$ cat src/rtl/prpg_lfsr_gen.sv
// Fibonacci LFSR pattern generator / MISR signature compactor with
// programmable taps, run-time seed load, lock-up recovery and period measurement.
module prpg_lfsr_gen #(
  parameter int               WIDTH = 8,
  parameter logic [WIDTH-1:0] POLY  = 8'hB8,
  parameter logic [WIDTH-1:0] SEED  = 8'h01
) (
  input  logic             clk,
  input  logic             rst,
  input  logic             en,
  input  logic             load,
  input  logic             mode,
  input  logic [WIDTH-1:0] seed_in,
  input  logic [WIDTH-1:0] din,
  output logic [WIDTH-1:0] out,
  output logic             valid,
  output logic             wrap,
  output logic             lockup,
  output logic [WIDTH-1:0] period
);

  localparam logic [WIDTH-1:0] ZERO_W = {WIDTH{1'b0}};
  localparam logic [WIDTH-1:0] ONES_W = {WIDTH{1'b1}};
  localparam logic [WIDTH-1:0] ONE_W  = {{(WIDTH-1){1'b0}}, 1'b1};

  logic [WIDTH-1:0] start_r;
  logic [WIDTH-1:0] cnt_r;
  logic             fb_s;
  logic [WIDTH-1:0] nxt_s;
  logic [WIDTH-1:0] cnt_inc_s;

  function automatic logic parity_f(input logic [WIDTH-1:0] v);
    return ^v;
  endfunction

  // Next-state feedback and saturating step counter increment
  always_comb begin
    fb_s  = parity_f(out & POLY);
    nxt_s = {out[WIDTH-2:0], fb_s};
    if (mode) begin
      nxt_s = nxt_s ^ din;
    end else begin
      nxt_s = nxt_s;
    end
    if (cnt_r == ONES_W) begin
      cnt_inc_s = cnt_r;
    end else begin
      cnt_inc_s = cnt_r + ONE_W;
    end
  end

  // State register: load has priority over step, otherwise hold
  always_ff @(posedge clk or negedge rst) begin
    if (!rst) begin
      out     <= SEED;
      start_r <= SEED;
      cnt_r   <= ZERO_W;
      period  <= ZERO_W;
      valid   <= 1'b0;
      wrap    <= 1'b0;
      lockup  <= 1'b0;
    end else if (load) begin
      out     <= seed_in;
      start_r <= seed_in;
      cnt_r   <= ZERO_W;
      valid   <= 1'b0;
      wrap    <= 1'b0;
      lockup  <= 1'b0;
    end else if (en) begin
      valid <= 1'b1;
      if (mode) begin
        // Compression: zero state is legal, no wrap tracking
        out    <= nxt_s;
        cnt_r  <= cnt_inc_s;
        wrap   <= 1'b0;
        lockup <= 1'b0;
      end else if (out == ZERO_W) begin
        out     <= SEED;
        start_r <= SEED;
        cnt_r   <= ZERO_W;
        wrap    <= 1'b0;
        lockup  <= 1'b1;
      end else begin
        out    <= nxt_s;
        lockup <= 1'b0;
        if (nxt_s == start_r) begin
          wrap   <= 1'b1;
          period <= cnt_inc_s;
          cnt_r  <= ZERO_W;
        end else begin
          wrap  <= 1'b0;
          cnt_r <= cnt_inc_s;
        end
      end
    end else begin
      valid  <= 1'b0;
      wrap   <= 1'b0;
      lockup <= 1'b0;
    end
  end

endmodule

$ cat config.mk
export PLATFORM = ihp-sg13g2
export DESIGN_NAME = prpg_lfsr_gen
export DESIGN_NICKNAME = d
export VERILOG_FILES = /design/src/rtl/prpg_lfsr_gen.sv
export SDC_FILE = /design/constraint.sdc
export NUM_CORES = 1
export LEC_CHECK = 0
export BUFFER_PORTS_ARGS = -buffer_cell sg13g2_buf_2
export CORE_MARGIN = 22
export CORE_UTILIZATION = 55
export CTS_CLUSTER_DIAMETER = 50
export DETAILED_ROUTE_END_ITERATION = 8
export PLACE_DENSITY = 0.77
export SYNTH_ARGS = -nofsm -noshare
export SYNTH_HDL_FRONTEND = slang
export SYNTH_SLANG_ARGS = --single-unit
$ cat constraint.sdc
create_clock -name clk -period 1.7 [get_ports clk]
set_clock_uncertainty 0.15 [all_clocks]
set_input_delay 0.34 -clock clk [delete_from_list [all_inputs] [get_ports clk]]
set_output_delay 0.34 -clock clk [all_outputs]
set_load 0.01 [all_outputs]
# Word-level counts from Yosys, hierarchy flattened
# Cells that the tools add are included.
[op_classes]
add_sub_neg = 1
n_eq_ne = 3
n_reduce_logical = 6
muxes = 26
bitwise_logic = 4
[op_table]
columns = ["operator", "count"]
rows = [
  ["8-bit 2-to-1 mux", 15],
  ["1-bit 2-to-1 mux", 11],
  ["8-bit by 1-bit adder with 8-bit output (second input constant)", 1],
  ["8-bit equality test", 1],
  ["8-bit equality test (second input constant)", 1],
  ["8-bit zero test", 1],
  ["8-bit XOR reduction", 1],
  ["8-bit bitwise XOR", 1],
  ["5-bit AND reduction", 1],
  ["2-bit nonzero test", 2],
  ["1-bit inverter", 3],
  ["3-bit AND reduction", 1],
  ["2-bit inequality test (second input constant)", 1],
]
[totals]
output_inout_bits = 19
word_cells = 47
inputBits = 21
reg_bits = 35

# Logic depth before layout (Yosys ltp)
# Gate-level depths: netlist of run 1.
[depth]
word_depth = 9
depth_mapped = 9
mapped_depth_nobuf = 6

# Worst setup path before layout of run 1
# No wires, ideal clock.
[synth_path]
kind = "input-to-reg"
from = "input port mode"
to = "register period[1]"
t_required_ps = 1428
t_arrival_ps = 1234
n_path_buf = 3
setup_time_ps = 122
slack_ps = 194
path_stages = 9
cell_sequence = "buf_2 nand2_1 xnor2_1 a21o_1 nand4_1 buf_4 nor2_2 buf_8 mux2_1"
[synth_via]
elab_chain_len = 3
elab_cells_between_ends = 4
cone_classes = "eq/ne: 1; mux: 1; bitwise: 1; reduce/logical: 1"
[synth_lines]
columns = ["element", "line", "source"]
rows = [
  ["from (decl)", "12", "input logic mode,"],
  ["8-bit 2-to-1 mux", "40", "if (mode) begin"],
  ["8-bit equality test", "86", "if (nxt_s == start_r) begin"],
  ["5-bit AND reduction (no line) (*)", "-", ""],
  ["to (signal assigned)", "88", "period <= cnt_inc_s;"],
  ["to (decl)", "19", "output logic [WIDTH-1:0] period"],
]
# Every way passes the cells marked *; elsewhere a longest branch is shown, timed or not.
# A chain may end at the register's enable or synchronous reset.

# Worst setup path in the final report of run 1
[layout_path]
from = "register out[3]"
to = "register period[3]"
[layout_via]
elab_chain_len = 5
elab_cells_between_ends = 7
cone_classes = "eq/ne: 1; mux: 1; bitwise: 2; reduce/logical: 3"
[layout_lines]
columns = ["element", "line", "source"]
rows = [
  ["from (decl)", "15", "output logic [WIDTH-1:0] out,"],
  ["from (signal assigned)", "63", "out <= seed_in;"],
  ["from (signal assigned)", "73", "out <= nxt_s;"],
  ["from (signal assigned)", "84", "out <= nxt_s;"],
  ["8-bit XOR reduction", "33", "return ^v;"],
  ["8-bit bitwise XOR", "41", "nxt_s = nxt_s ^ din;"],
  ["8-bit 2-to-1 mux", "40", ""],
  ["8-bit equality test", "86", ""],
  ["5-bit AND reduction (no line) (*)", "-", ""],
]
# Marks and branches as above.

==> results.md, run 1 <==
* Status: completed
* Taps Inserted at 0
* Final nets at 296
* Worst Setup End Kind: flip-flop
* Most common flop cell mapped by yosys: dfrbpq_1
* Tmin final at 1.59 ns
* Metal4 routed wirelength at 69 microns
* Vias per cell at roughly 5.8
* PortBufs at 39
* Min-delay src: seed_in[1]
* Initial detailed-routing violation count at 65
* PwrDens at 449 nW/um^2
* Critical Path RT at 1.66 ns
* I/O Pins at 40
* Hpwl dp at approximately 5000 microns
* Post-synthesis instance area at 3460 sq um
* Mapped Avg Cell Area at 16.2 sq um
* Max-slew violation count at 0
* Dominant cell type by area after synthesis: dfrbpq_1
* Clk sinks at 35
* Relative slew slack at 0.837
* FF-to-FF Start: out[3]
* Max Freq at 630 MHz
* Hold Vio Cnt, Final at 0
* Largest net degree at the start of global routing at 9
* Vias in the first global route at about 1700
* Synth Warn # at 1
* Wirelength, routed at 6460 microns
* Antenna cells at 0
* Crit path launch type: flip-flop
* Die ar. at 15200 sq um
* Number of max-fanout violations in the final report at 0
* H-tree Lvls at 3
* Final WS setup at 0.113 ns
* CP max FO at 6
* Starting Density at 0.578
* Clock Latency Late Sink at 0.22 ns
* HP Class: primary input to flip-flop
* CP Class: flip-flop to flip-flop
* Yosys reg bits at 35
* CTS tree: done
* Final Cycle Share at 0.934
* First-pass GRT wire length at 10300 microns
* Core Area at about 6000 sq um
* Placed Area at 3860 sq um
* Leak Pwr at 143 nW
* Setup TNS at 0 ns
* Cells after Synth at 214
* CP Launch Point: out[3]
* Final ANT Viol Nets at 0
* Clock root buffer: buf_4
* Num CTS Buffers at 9
* DR vias at 1623
* Top cells by area, synth: dfrbpq_1, a21oi_1, nand2_1
* RePlAce Congestion at 0.493
* Least-Margin Pin Slew at around 0.4 ns
* Max Cap Violations at 0
* Place WS at 0.0740 ns
* Layout Utilization at 0.673
* Most common cell in the netlist: dfrbpq_1
* GRT Residual Overflow at 0
* Synth unique cells at 26
* First-pass iteration count of the detailed router at 4
* Clock Path Buffers at 2
* DRT Metal2 WL at 3480 microns
* Antenna violations before repair at 0
* Sequential fraction of the synthesis area at 0.495
* DR WL Metal3 at 2910 microns
* Layout fillers at 308
* Max IR drop VDD at 4.13 mV
* Clk slew on worst S/H paths at 0.04 ns
* P&R area growth vs syn at 16.3%
* Commonest cells in the netlist: dfrbpq_1, nand2_1, a21oi_1
* Critical Path AT at 1.54 ns
* Final setup violation count at 0
* RSZ-0062 raised after global routing: no
* Row cnt at 20
* WL per Instance at 23.2 microns
* Share of cells above drive strength 1 at 0.180
* Post-route cell area at 4030 sq um
* Chip height at 123 microns
* Post-route DRC at 0
* Share of the synthesized area in the top cell type at 0.495
* GRT Overall Usage at 0.0616
* Top sig layer: Metal4
* Synth Net Count at approximately 240
* Die W at 123 microns
* WHS at around 0.14 ns
## area by class of cell
type	instances	area, sq um	area share
clock buffer	9	131	0.0324
sequential	35	1710	0.425
timing repair buffer	58	494	0.122
inverter	12	65.3	0.0162
clock inverter	5	27.2	0.00675
multi-input combinational	159	1600	0.397
## stage by stage
stage | instances | total power, mW
finish | 278 | 1.81
global route | 278 | 1.87
CTS | 277 | 1.81
detailed placement | 263 | 1.42
global placement | 263 | 1.42
floorplan | 214 | 1.34
## cell usage in the layout, fill, tap and decap left out, types with 9 or more instances in the layout
cell type,count
buf_2,40
dfrbpq_1,35
nand2_1,26
a21oi_1,21
nor2_1,19
buf_1,18
inv_1,17
o21ai_1,16
xor2_1,11
a22oi_1,9
buf_4,9
## where the power goes
group | switching [mW] | internal [mW]
combinational | 0.112 | 0.102
clock | 0.191 | 0.202
sequential | 0.0342 | 1.17
## state kept, by name (all words and copies together) (netlist names)
signal	cells
period	8
valid	1
lockup	1
wrap	1
cnt_r	8
out	8
start_r	8
## critical path: stages (launching register included)
cell	delay, ns
dfrbpq_1	0.25
xor2_1	0.23
or2_1	0.12
a21o_1	0.10
nand4_1	0.15
nor2_2	0.09
buf_1	0.18
mux2_1	0.19
## cell families (layout without fill, tap and decap cells)
| group | after synthesis | count (layout) | synth area share |
|---|---|---|---|
| flip-flops | 35 | 35 | 0.495 |
| multiplexers | 8 | 8 | 0.0419 |
| AO/OA/AOI/OAI | 51 | 51 | 0.143 |
| buffers and inverters | 20 | 84 | 0.0435 |
| AND/OR/NAND/NOR | 82 | 82 | 0.201 |
| XOR/XNOR | 18 | 18 | 0.0754 |
## per-layer routing
metal / track usage / up-vias
Metal3: 0.0967 / 14
Metal5: 0 / -
Metal1: - / 879
Metal4: 0 / 0
Metal2: 0.157 / 730
## final timing paths
| kind | slack [ns] | cells after the start | end |
|---|---|---|---|
| max | 0.11 | 7 | period[3] |
| min reg2reg | 0.16 | 2 | start_r[6] |
| max reg2reg | 0.11 | 7 | period[3] |
| min in group asynchronous | 0.20 | 1 | period[1] |
| min | 0.14 | 3 | out[1] |
| max in group asynchronous | 0.82 | 3 | start_r[3] |
## timing repair
action	4_1_cts	5_1_grt
setup endpoints to repair	0	8
hold buffers	0	0
setup buffers	0	1
resized for setup	0	0
(Power assumes the default switching activity.)
==> inputs of run 2 (changes only) <==
--- a/config.mk
+++ b/config.mk
@@ -10,7 +10,7 @@
 export CORE_UTILIZATION = 55
 export CTS_CLUSTER_DIAMETER = 50
 export DETAILED_ROUTE_END_ITERATION = 8
-export PLACE_DENSITY = 0.77
+export PLACE_DENSITY_LB_ADDON = 0.1
 export SYNTH_ARGS = -nofsm -noshare
 export SYNTH_HDL_FRONTEND = slang
 export SYNTH_SLANG_ARGS = --single-unit
==> results.md, run 2 (synthesis gave the netlist of run 1 again) <==
* First-pass GRT wire length at 10100 microns (-2.4%)
* Wirelength, routed at 6350 microns (-1.7%)
* Tmin final at 1.57 ns (-0.0213 ns)
* Chip height at 123 microns (unchanged)
* Layout fillers at 329 (+6.8%)
* WL per Instance at 22.7 microns (-2.4%)
* Metal2 Usage GRT at 0.133 (-0.0245)
* Initial detailed-routing violation count at 59 (-9.2%)
* GRT Residual Overflow at 0 (unchanged)
* PortBufs at 39 (unchanged)
* Finished Layout Cells at 280 (+0.72%)
* Taps Inserted at 0 (unchanged)
* Relative slew slack at 0.896 (+0.0585)
* HP Class: primary input to flip-flop
* Antenna violations before repair at 0 (unchanged)
* Number of max-fanout violations in the final report at 0 (unchanged)
* Core Area at 5990 sq um (unchanged)
* Max Cap Violations at 0 (unchanged)
* Max-slew violation count at 0 (unchanged)
* Post-route cell area at 4050 sq um (+0.45%)
* Place WS at 0.103 ns (+0.0287 ns)
* Setup TNS at 0 ns (unchanged)
* Final setup violation count at 0 (unchanged)
* H-tree Lvls at 3 (unchanged)
* Share of cells above drive strength 1 at 0.186 (+0.00586)
* Final Cycle Share at 0.921 (-0.0125)
* Critical Path AT at 1.52 ns (-0.02 ns)
* Starting Density at 0.578 (unchanged)
* Most frequent cells in the layout: buf_2, dfrbpq_1, nand2_1
* Critical Path RT at 1.65 ns (about the same)
* GRT Overall Usage at 0.0591 (-0.00244)
* CP Class: flip-flop to flip-flop
* PwrDens at 448 nW/um^2 (-0.24%)
* Die ar. at 15200 sq um (unchanged)
* DR vias at 1639 (+0.99%)
* FF/Latch Area at 1710 sq um (unchanged)
* Crit path launch type: flip-flop
* I/O Pins at 40 (unchanged)
* Antenna cells at 0 (unchanged)
* Die W at 123 microns (unchanged)
* Hold Vio Cnt, Final at 0 (unchanged)
* Footprint of the multi-input gates at 1600 sq um (unchanged)
* CP max FO at 6 (unchanged)
* RePlAce Congestion at 0.501 (+1.7%)
* CP Cell Sequence: xnor2_1 -> nand4_1 -> nor4_1 -> nand4_1 -> buf_1 -> nor2_1 -> nor4_1
* CTS tree: done
* Worst Setup End Kind: flip-flop
* Placed Area at 3880 sq um (+0.28%)
* Vias per cell at 5.85 (+0.26%)
* Clock Path Buffers at 2 (unchanged)
* RSZ-0062 raised after global routing: no
* Final nets at 298 (+0.68%)
* Layout Utilization at 0.676 (+0.00303)
* Post-route DRC at 0 (unchanged)
* Leak Pwr at 136 nW (-5.0%)
* Clock root buffer: buf_4
* Status: completed
* Clk sinks at 35 (unchanged)
* Least-Margin Pin Slew at 0.261 ns (-0.147 ns)
* Largest net degree at the start of global routing at 9 (unchanged)
* Crit-path leading delay family: simple AND/OR/NAND/NOR gates
* Critical path buffers and inverters at 1 (unchanged)
* Critical path's largest stage delay at 0.26 ns (about the same)
* Dpl cells at 264 (+0.38%)
* Clock Latency Late Sink at 0.22 ns (about the same)
* Hpwl dp at 4950 microns (-2.2%)
* CP max stage cell: dfrbpq_1
* Vias in the first global route at 1714 (+1.6%)
* Metal3 global-route usage at 0.107 (+0.00988)
* Metal4 usage at 0 (unchanged)
* Final ANT Viol Nets at 0 (unchanged)
* WHS at 0.137 ns (-0.00251 ns)
* Row cnt at 20 (unchanged)
* Clk slew on worst S/H paths at 0.04 ns (about the same)
* Num CTS Buffers at 9 (unchanged)
* CTS Hold Bufs at 0 (unchanged)
* Max Freq at 639 MHz (+1.4%)
* First-pass iteration count of the detailed router at 4 (unchanged)
* Power Total at 1.81 mW (+0.21%)
* Max IR drop VDD at 10.5 mV (+150%)
* Busiest grt layer: Metal2
* Post-CTS Setup Inserts at 0 (unchanged)
* Number of gates resized after cts at 0 (unchanged)
* P&R area growth vs syn at 16.9%
* Final WS setup at 0.134 ns (+0.0213 ns)
* Commonest non-fill, non-tap cell in the layout: buf_2
run 2: cell count changes in the layout (fill, tap and decap cells not counted):
| cell | previous run | this run |
|---|---|---|
| buf_2 | 40 | 42 |
run 2: final cells by class:
cell class                      count  share of cell area
Clock buffer                        9              0.0323
Clock inverter                      5             0.00672
Timing Repair Buffer               60               0.126
Multi-Input combinational cell    159               0.395
Inverter                           12              0.0161
Sequential cell                    35               0.424
run 2: worst register-to-register path, stage by stage, from the launching register on:
cell and delay [ns]:
dfrbpq_1 0.26, xnor2_1 0.13, nand4_1 0.14, nor4_1 0.14, nand4_1 0.22, buf_1 0.17, nor2_1 0.16, nor4_1 0.08
run 2: power by group:
group          switching (mW)  internal [mW]  total (mW)
Clock                   0.195          0.202       0.398
Sequential             0.0358           1.17        1.20
Combinational           0.109          0.103       0.212
run 2: layer usage:
layer / routed length, microns / up-vias
Metal1: - / 888
Metal5: 0 / -
Metal4: 135 / 0
Metal2: 3120 / 722
Metal3: 3090 / 29
run 2: worst paths after layout:
path                            start         end  slack [ns]  cells after the start
setup reg to reg               out[3]    cnt_r[6]        0.13                      7
hold reg to reg            start_r[7]  start_r[7]        0.17                      2
max in group asynchronous         rst   period[1]        0.82                      3
min in group asynchronous         rst  start_r[1]        0.20                      1
hold / removal             seed_in[5]      out[5]        0.14                      3
setup / recovery               out[3]    cnt_r[6]        0.13                      7
==> inputs of run 3 (changes only) <==
--- a/config.mk
+++ b/config.mk
@@ -10,7 +10,7 @@
 export CORE_UTILIZATION = 55
 export CTS_CLUSTER_DIAMETER = 50
 export DETAILED_ROUTE_END_ITERATION = 8
-export PLACE_DENSITY_LB_ADDON = 0.1
+export PLACE_DENSITY = 0.81
 export SYNTH_ARGS = -nofsm -noshare
 export SYNTH_HDL_FRONTEND = slang
 export SYNTH_SLANG_ARGS = --single-unit
==> constraint.sdc (replaced) <==
create_clock -name clk -period 1.6 [get_ports clk]
set_clock_uncertainty 0.15 [all_clocks]
set_input_delay 0.32 -clock clk [delete_from_list [all_inputs] [get_ports clk]]
set_output_delay 0.32 -clock clk [all_outputs]
set_load 0.01 [all_outputs]
==> results.md, run 3 (synthesis gave the netlist of run 1 again) <==
* RSZ-0062 raised after global routing: no
* Hpwl dp at 4980 microns (+0.45%)
* Clock Latency Late Sink at 0.23 ns (about the same)
* Max Cap Violations at 0 (unchanged)
* Final nets at 299 (+0.34%)
* CTS tree: done
* Row cnt at 20 (unchanged)
* Die W at 123 microns (unchanged)
* WL per Instance at 22.1 microns (-2.3%)
* First-pass iteration count of the detailed router at 4 (unchanged)
* DR vias at 1658 (+1.2%)
* Initial detailed-routing violation count at 138 (+130%)
* Critical Path AT at 1.44 ns (-0.08 ns)
* Dpl cells at 267 (+1.1%)
* PortBufs at 39 (unchanged)
* Layout fillers at 313 (-4.9%)
* Num CTS Buffers at 9 (unchanged)
* P&R area growth vs syn at 17.6%
* Core Area at 5990 sq um (unchanged)
* WHS at 0.112 ns (-0.0251 ns)
* Clk sinks at 35 (unchanged)
* Status: completed
* Place WS at 0.0503 ns (-0.0523 ns)
* Number of max-fanout violations in the final report at 0 (unchanged)
* CP Class: flip-flop to flip-flop
* Final setup violation count at 0 (unchanged)
* H-tree Lvls at 3 (unchanged)
* Leak Pwr at 138 nW (+1.8%)
* Least-Margin Pin Slew at 0.262 ns (+0.000547 ns)
* CP max FO at 6 (unchanged)
* Finished Layout Cells at 281 (+0.36%)
* Critical Path RT at 1.55 ns (-0.10 ns)
* Setup TNS at 0 ns (unchanged)
* FF/Latch Area at 1720 sq um (+0.21%)
* Cell count of the worst reg-to-reg path at 7 (unchanged)
* Antenna violations before repair at 0 (unchanged)
* Min-delay src: seed_in[7]
* Die ar. at 15200 sq um (unchanged)
* Metal4 usage at 0 (unchanged)
* Commonest non-fill, non-tap cell in the layout: buf_2
* Reg2reg end: cnt_r[6]
* I/O Pins at 40 (unchanged)
* Max Freq at 672 MHz (+5.2%)
* HP Class: primary input to flip-flop
* Metal2 Usage GRT at 0.155 (+0.0230)
* Vias in the first global route at 1634 (-4.7%)
* Chip height at 123 microns (unchanged)
* Hold Crit Depth at 3 (unchanged)
* Taps Inserted at 0 (unchanged)
* Share of cells above drive strength 1 at 0.192 (+0.00646)
* Final ANT Viol Nets at 0 (unchanged)
* Antenna cells at 0 (unchanged)
* Worst Setup End Kind: flip-flop
* Metal3 global-route usage at 0.0880 (-0.0186)
* FF-to-FF Start: out[7]
* Post-CTS Setup Inserts at 0 (unchanged)
* Final Cycle Share at 0.931 (+0.00947)
* Busiest grt layer: Metal2
* Relative slew slack at 0.896 (about the same)
* Starting Density at 0.578 (unchanged)
* Clk slew on worst S/H paths at 0.04 ns (about the same)
* PwrDens at 471 nW/um^2 (+5.3%)
* Hold Vio Cnt, Final at 0 (unchanged)
* RePlAce Congestion at 0.501 (about the same)
* Largest net degree at the start of global routing at 9 (unchanged)
* Clock Path Buffers at 2 (unchanged)
* Max-slew violation count at 0 (unchanged)
* Tmin final at 1.49 ns (-0.0770 ns)
* Crit path launch type: flip-flop
* GRT Overall Usage at 0.0587 (-0.000395)
* Post-route DRC at 0 (unchanged)
* Wirelength, routed at 6220 microns (-2.0%)
* GRT Residual Overflow at 0 (unchanged)
* Final WS setup at 0.111 ns (-0.0230 ns)
* Layout Utilization at 0.680 (+0.00424)
* Footprint of the multi-input gates at 1610 sq um (+0.68%)
* Vias per cell at 5.90 (+0.80%)
* R2R setup slack at 0.11 ns (-0.02 ns)
* First-pass GRT wire length at 9890 microns (-2.1%)
* Most frequent cells in the layout: buf_2, dfrbpq_1, nand2_1
* Clock root buffer: buf_4
* Max IR drop VDD at 3.04 mV (-71%)
* Worst Hold Path EP: out[7]
## run 3: changes by cell type in the layout (fill, tap and decap cells not counted), moves of 2 or more
cell      delta
buf_2        -2
dfrbpq_1     -2
buf_1        +2
dfrbpq_2     +2
## run 3: worst max-delay path: stages (launching register included)
cell and delay (ns):
dfrbpq_1 0.22, xor2_1 0.22, or2_1 0.12, a21o_1 0.10, nand4_1 0.16, buf_1 0.16, nor2_1 0.15, nor4_1 0.09
## run 3: how the worst max path moves through the flow
| stage | slack, ns | from | to | cells past startpoint |
|---|---|---|---|---|
| 4_1_cts | 0.05 | out[5] | period[1] | 7 |
| 3_5_place_dp | 0.05 | mode | period[1] | 8 |
| 5_1_grt | 0.01 | out[3] | period[1] | 7 |
| 2_1_floorplan | 0.11 | mode | period[1] | 9 |
| 6_report | 0.11 | out[7] | cnt_r[6] | 7 |
| 3_3_place_gp | 0.05 | mode | period[1] | 8 |
## run 3: area by class of cell
type                       instances  area share
inverter                          12      0.0160
clock buffer                       9      0.0321
timing repair buffer              61       0.128
clock inverter                     5     0.00668
multi-input combinational        159       0.395
sequential                        35       0.422
## run 3: power by group
group	internal (mW)	switching, mW	total (mW)
logic	0.108	0.117	0.225
clock network	0.215	0.202	0.417
registers	1.24	0.0366	1.28
total	1.56	0.355	1.92
## run 3: repair_timing
action | CTS | global route
resized for setup | 0 | 3
endpoints found under the hold margin | 0 | 0
hold buffers | 0 | 0
setup endpoints to repair | 0 | 15
## run 3: through the flow
| step | instance area, sq um | power [mW] |
|---|---|---|
| after floorplan | 3460 | 1.42 |
| after global placement | 3900 | 1.51 |
| after detailed placement | 3900 | 1.51 |
| after CTS | 4060 | 1.93 |
| after global routing | 4070 | 1.99 |
| final | 4070 | 1.92 |
## run 3: routing by layer
| layer | wire, microns | part of all wire |
|---|---|---|
| Metal5 | 0 | 0 |
| Metal4 | 131 | 0.021 |
| Metal3 | 2680 | 0.43 |
| Metal2 | 3410 | 0.55 |
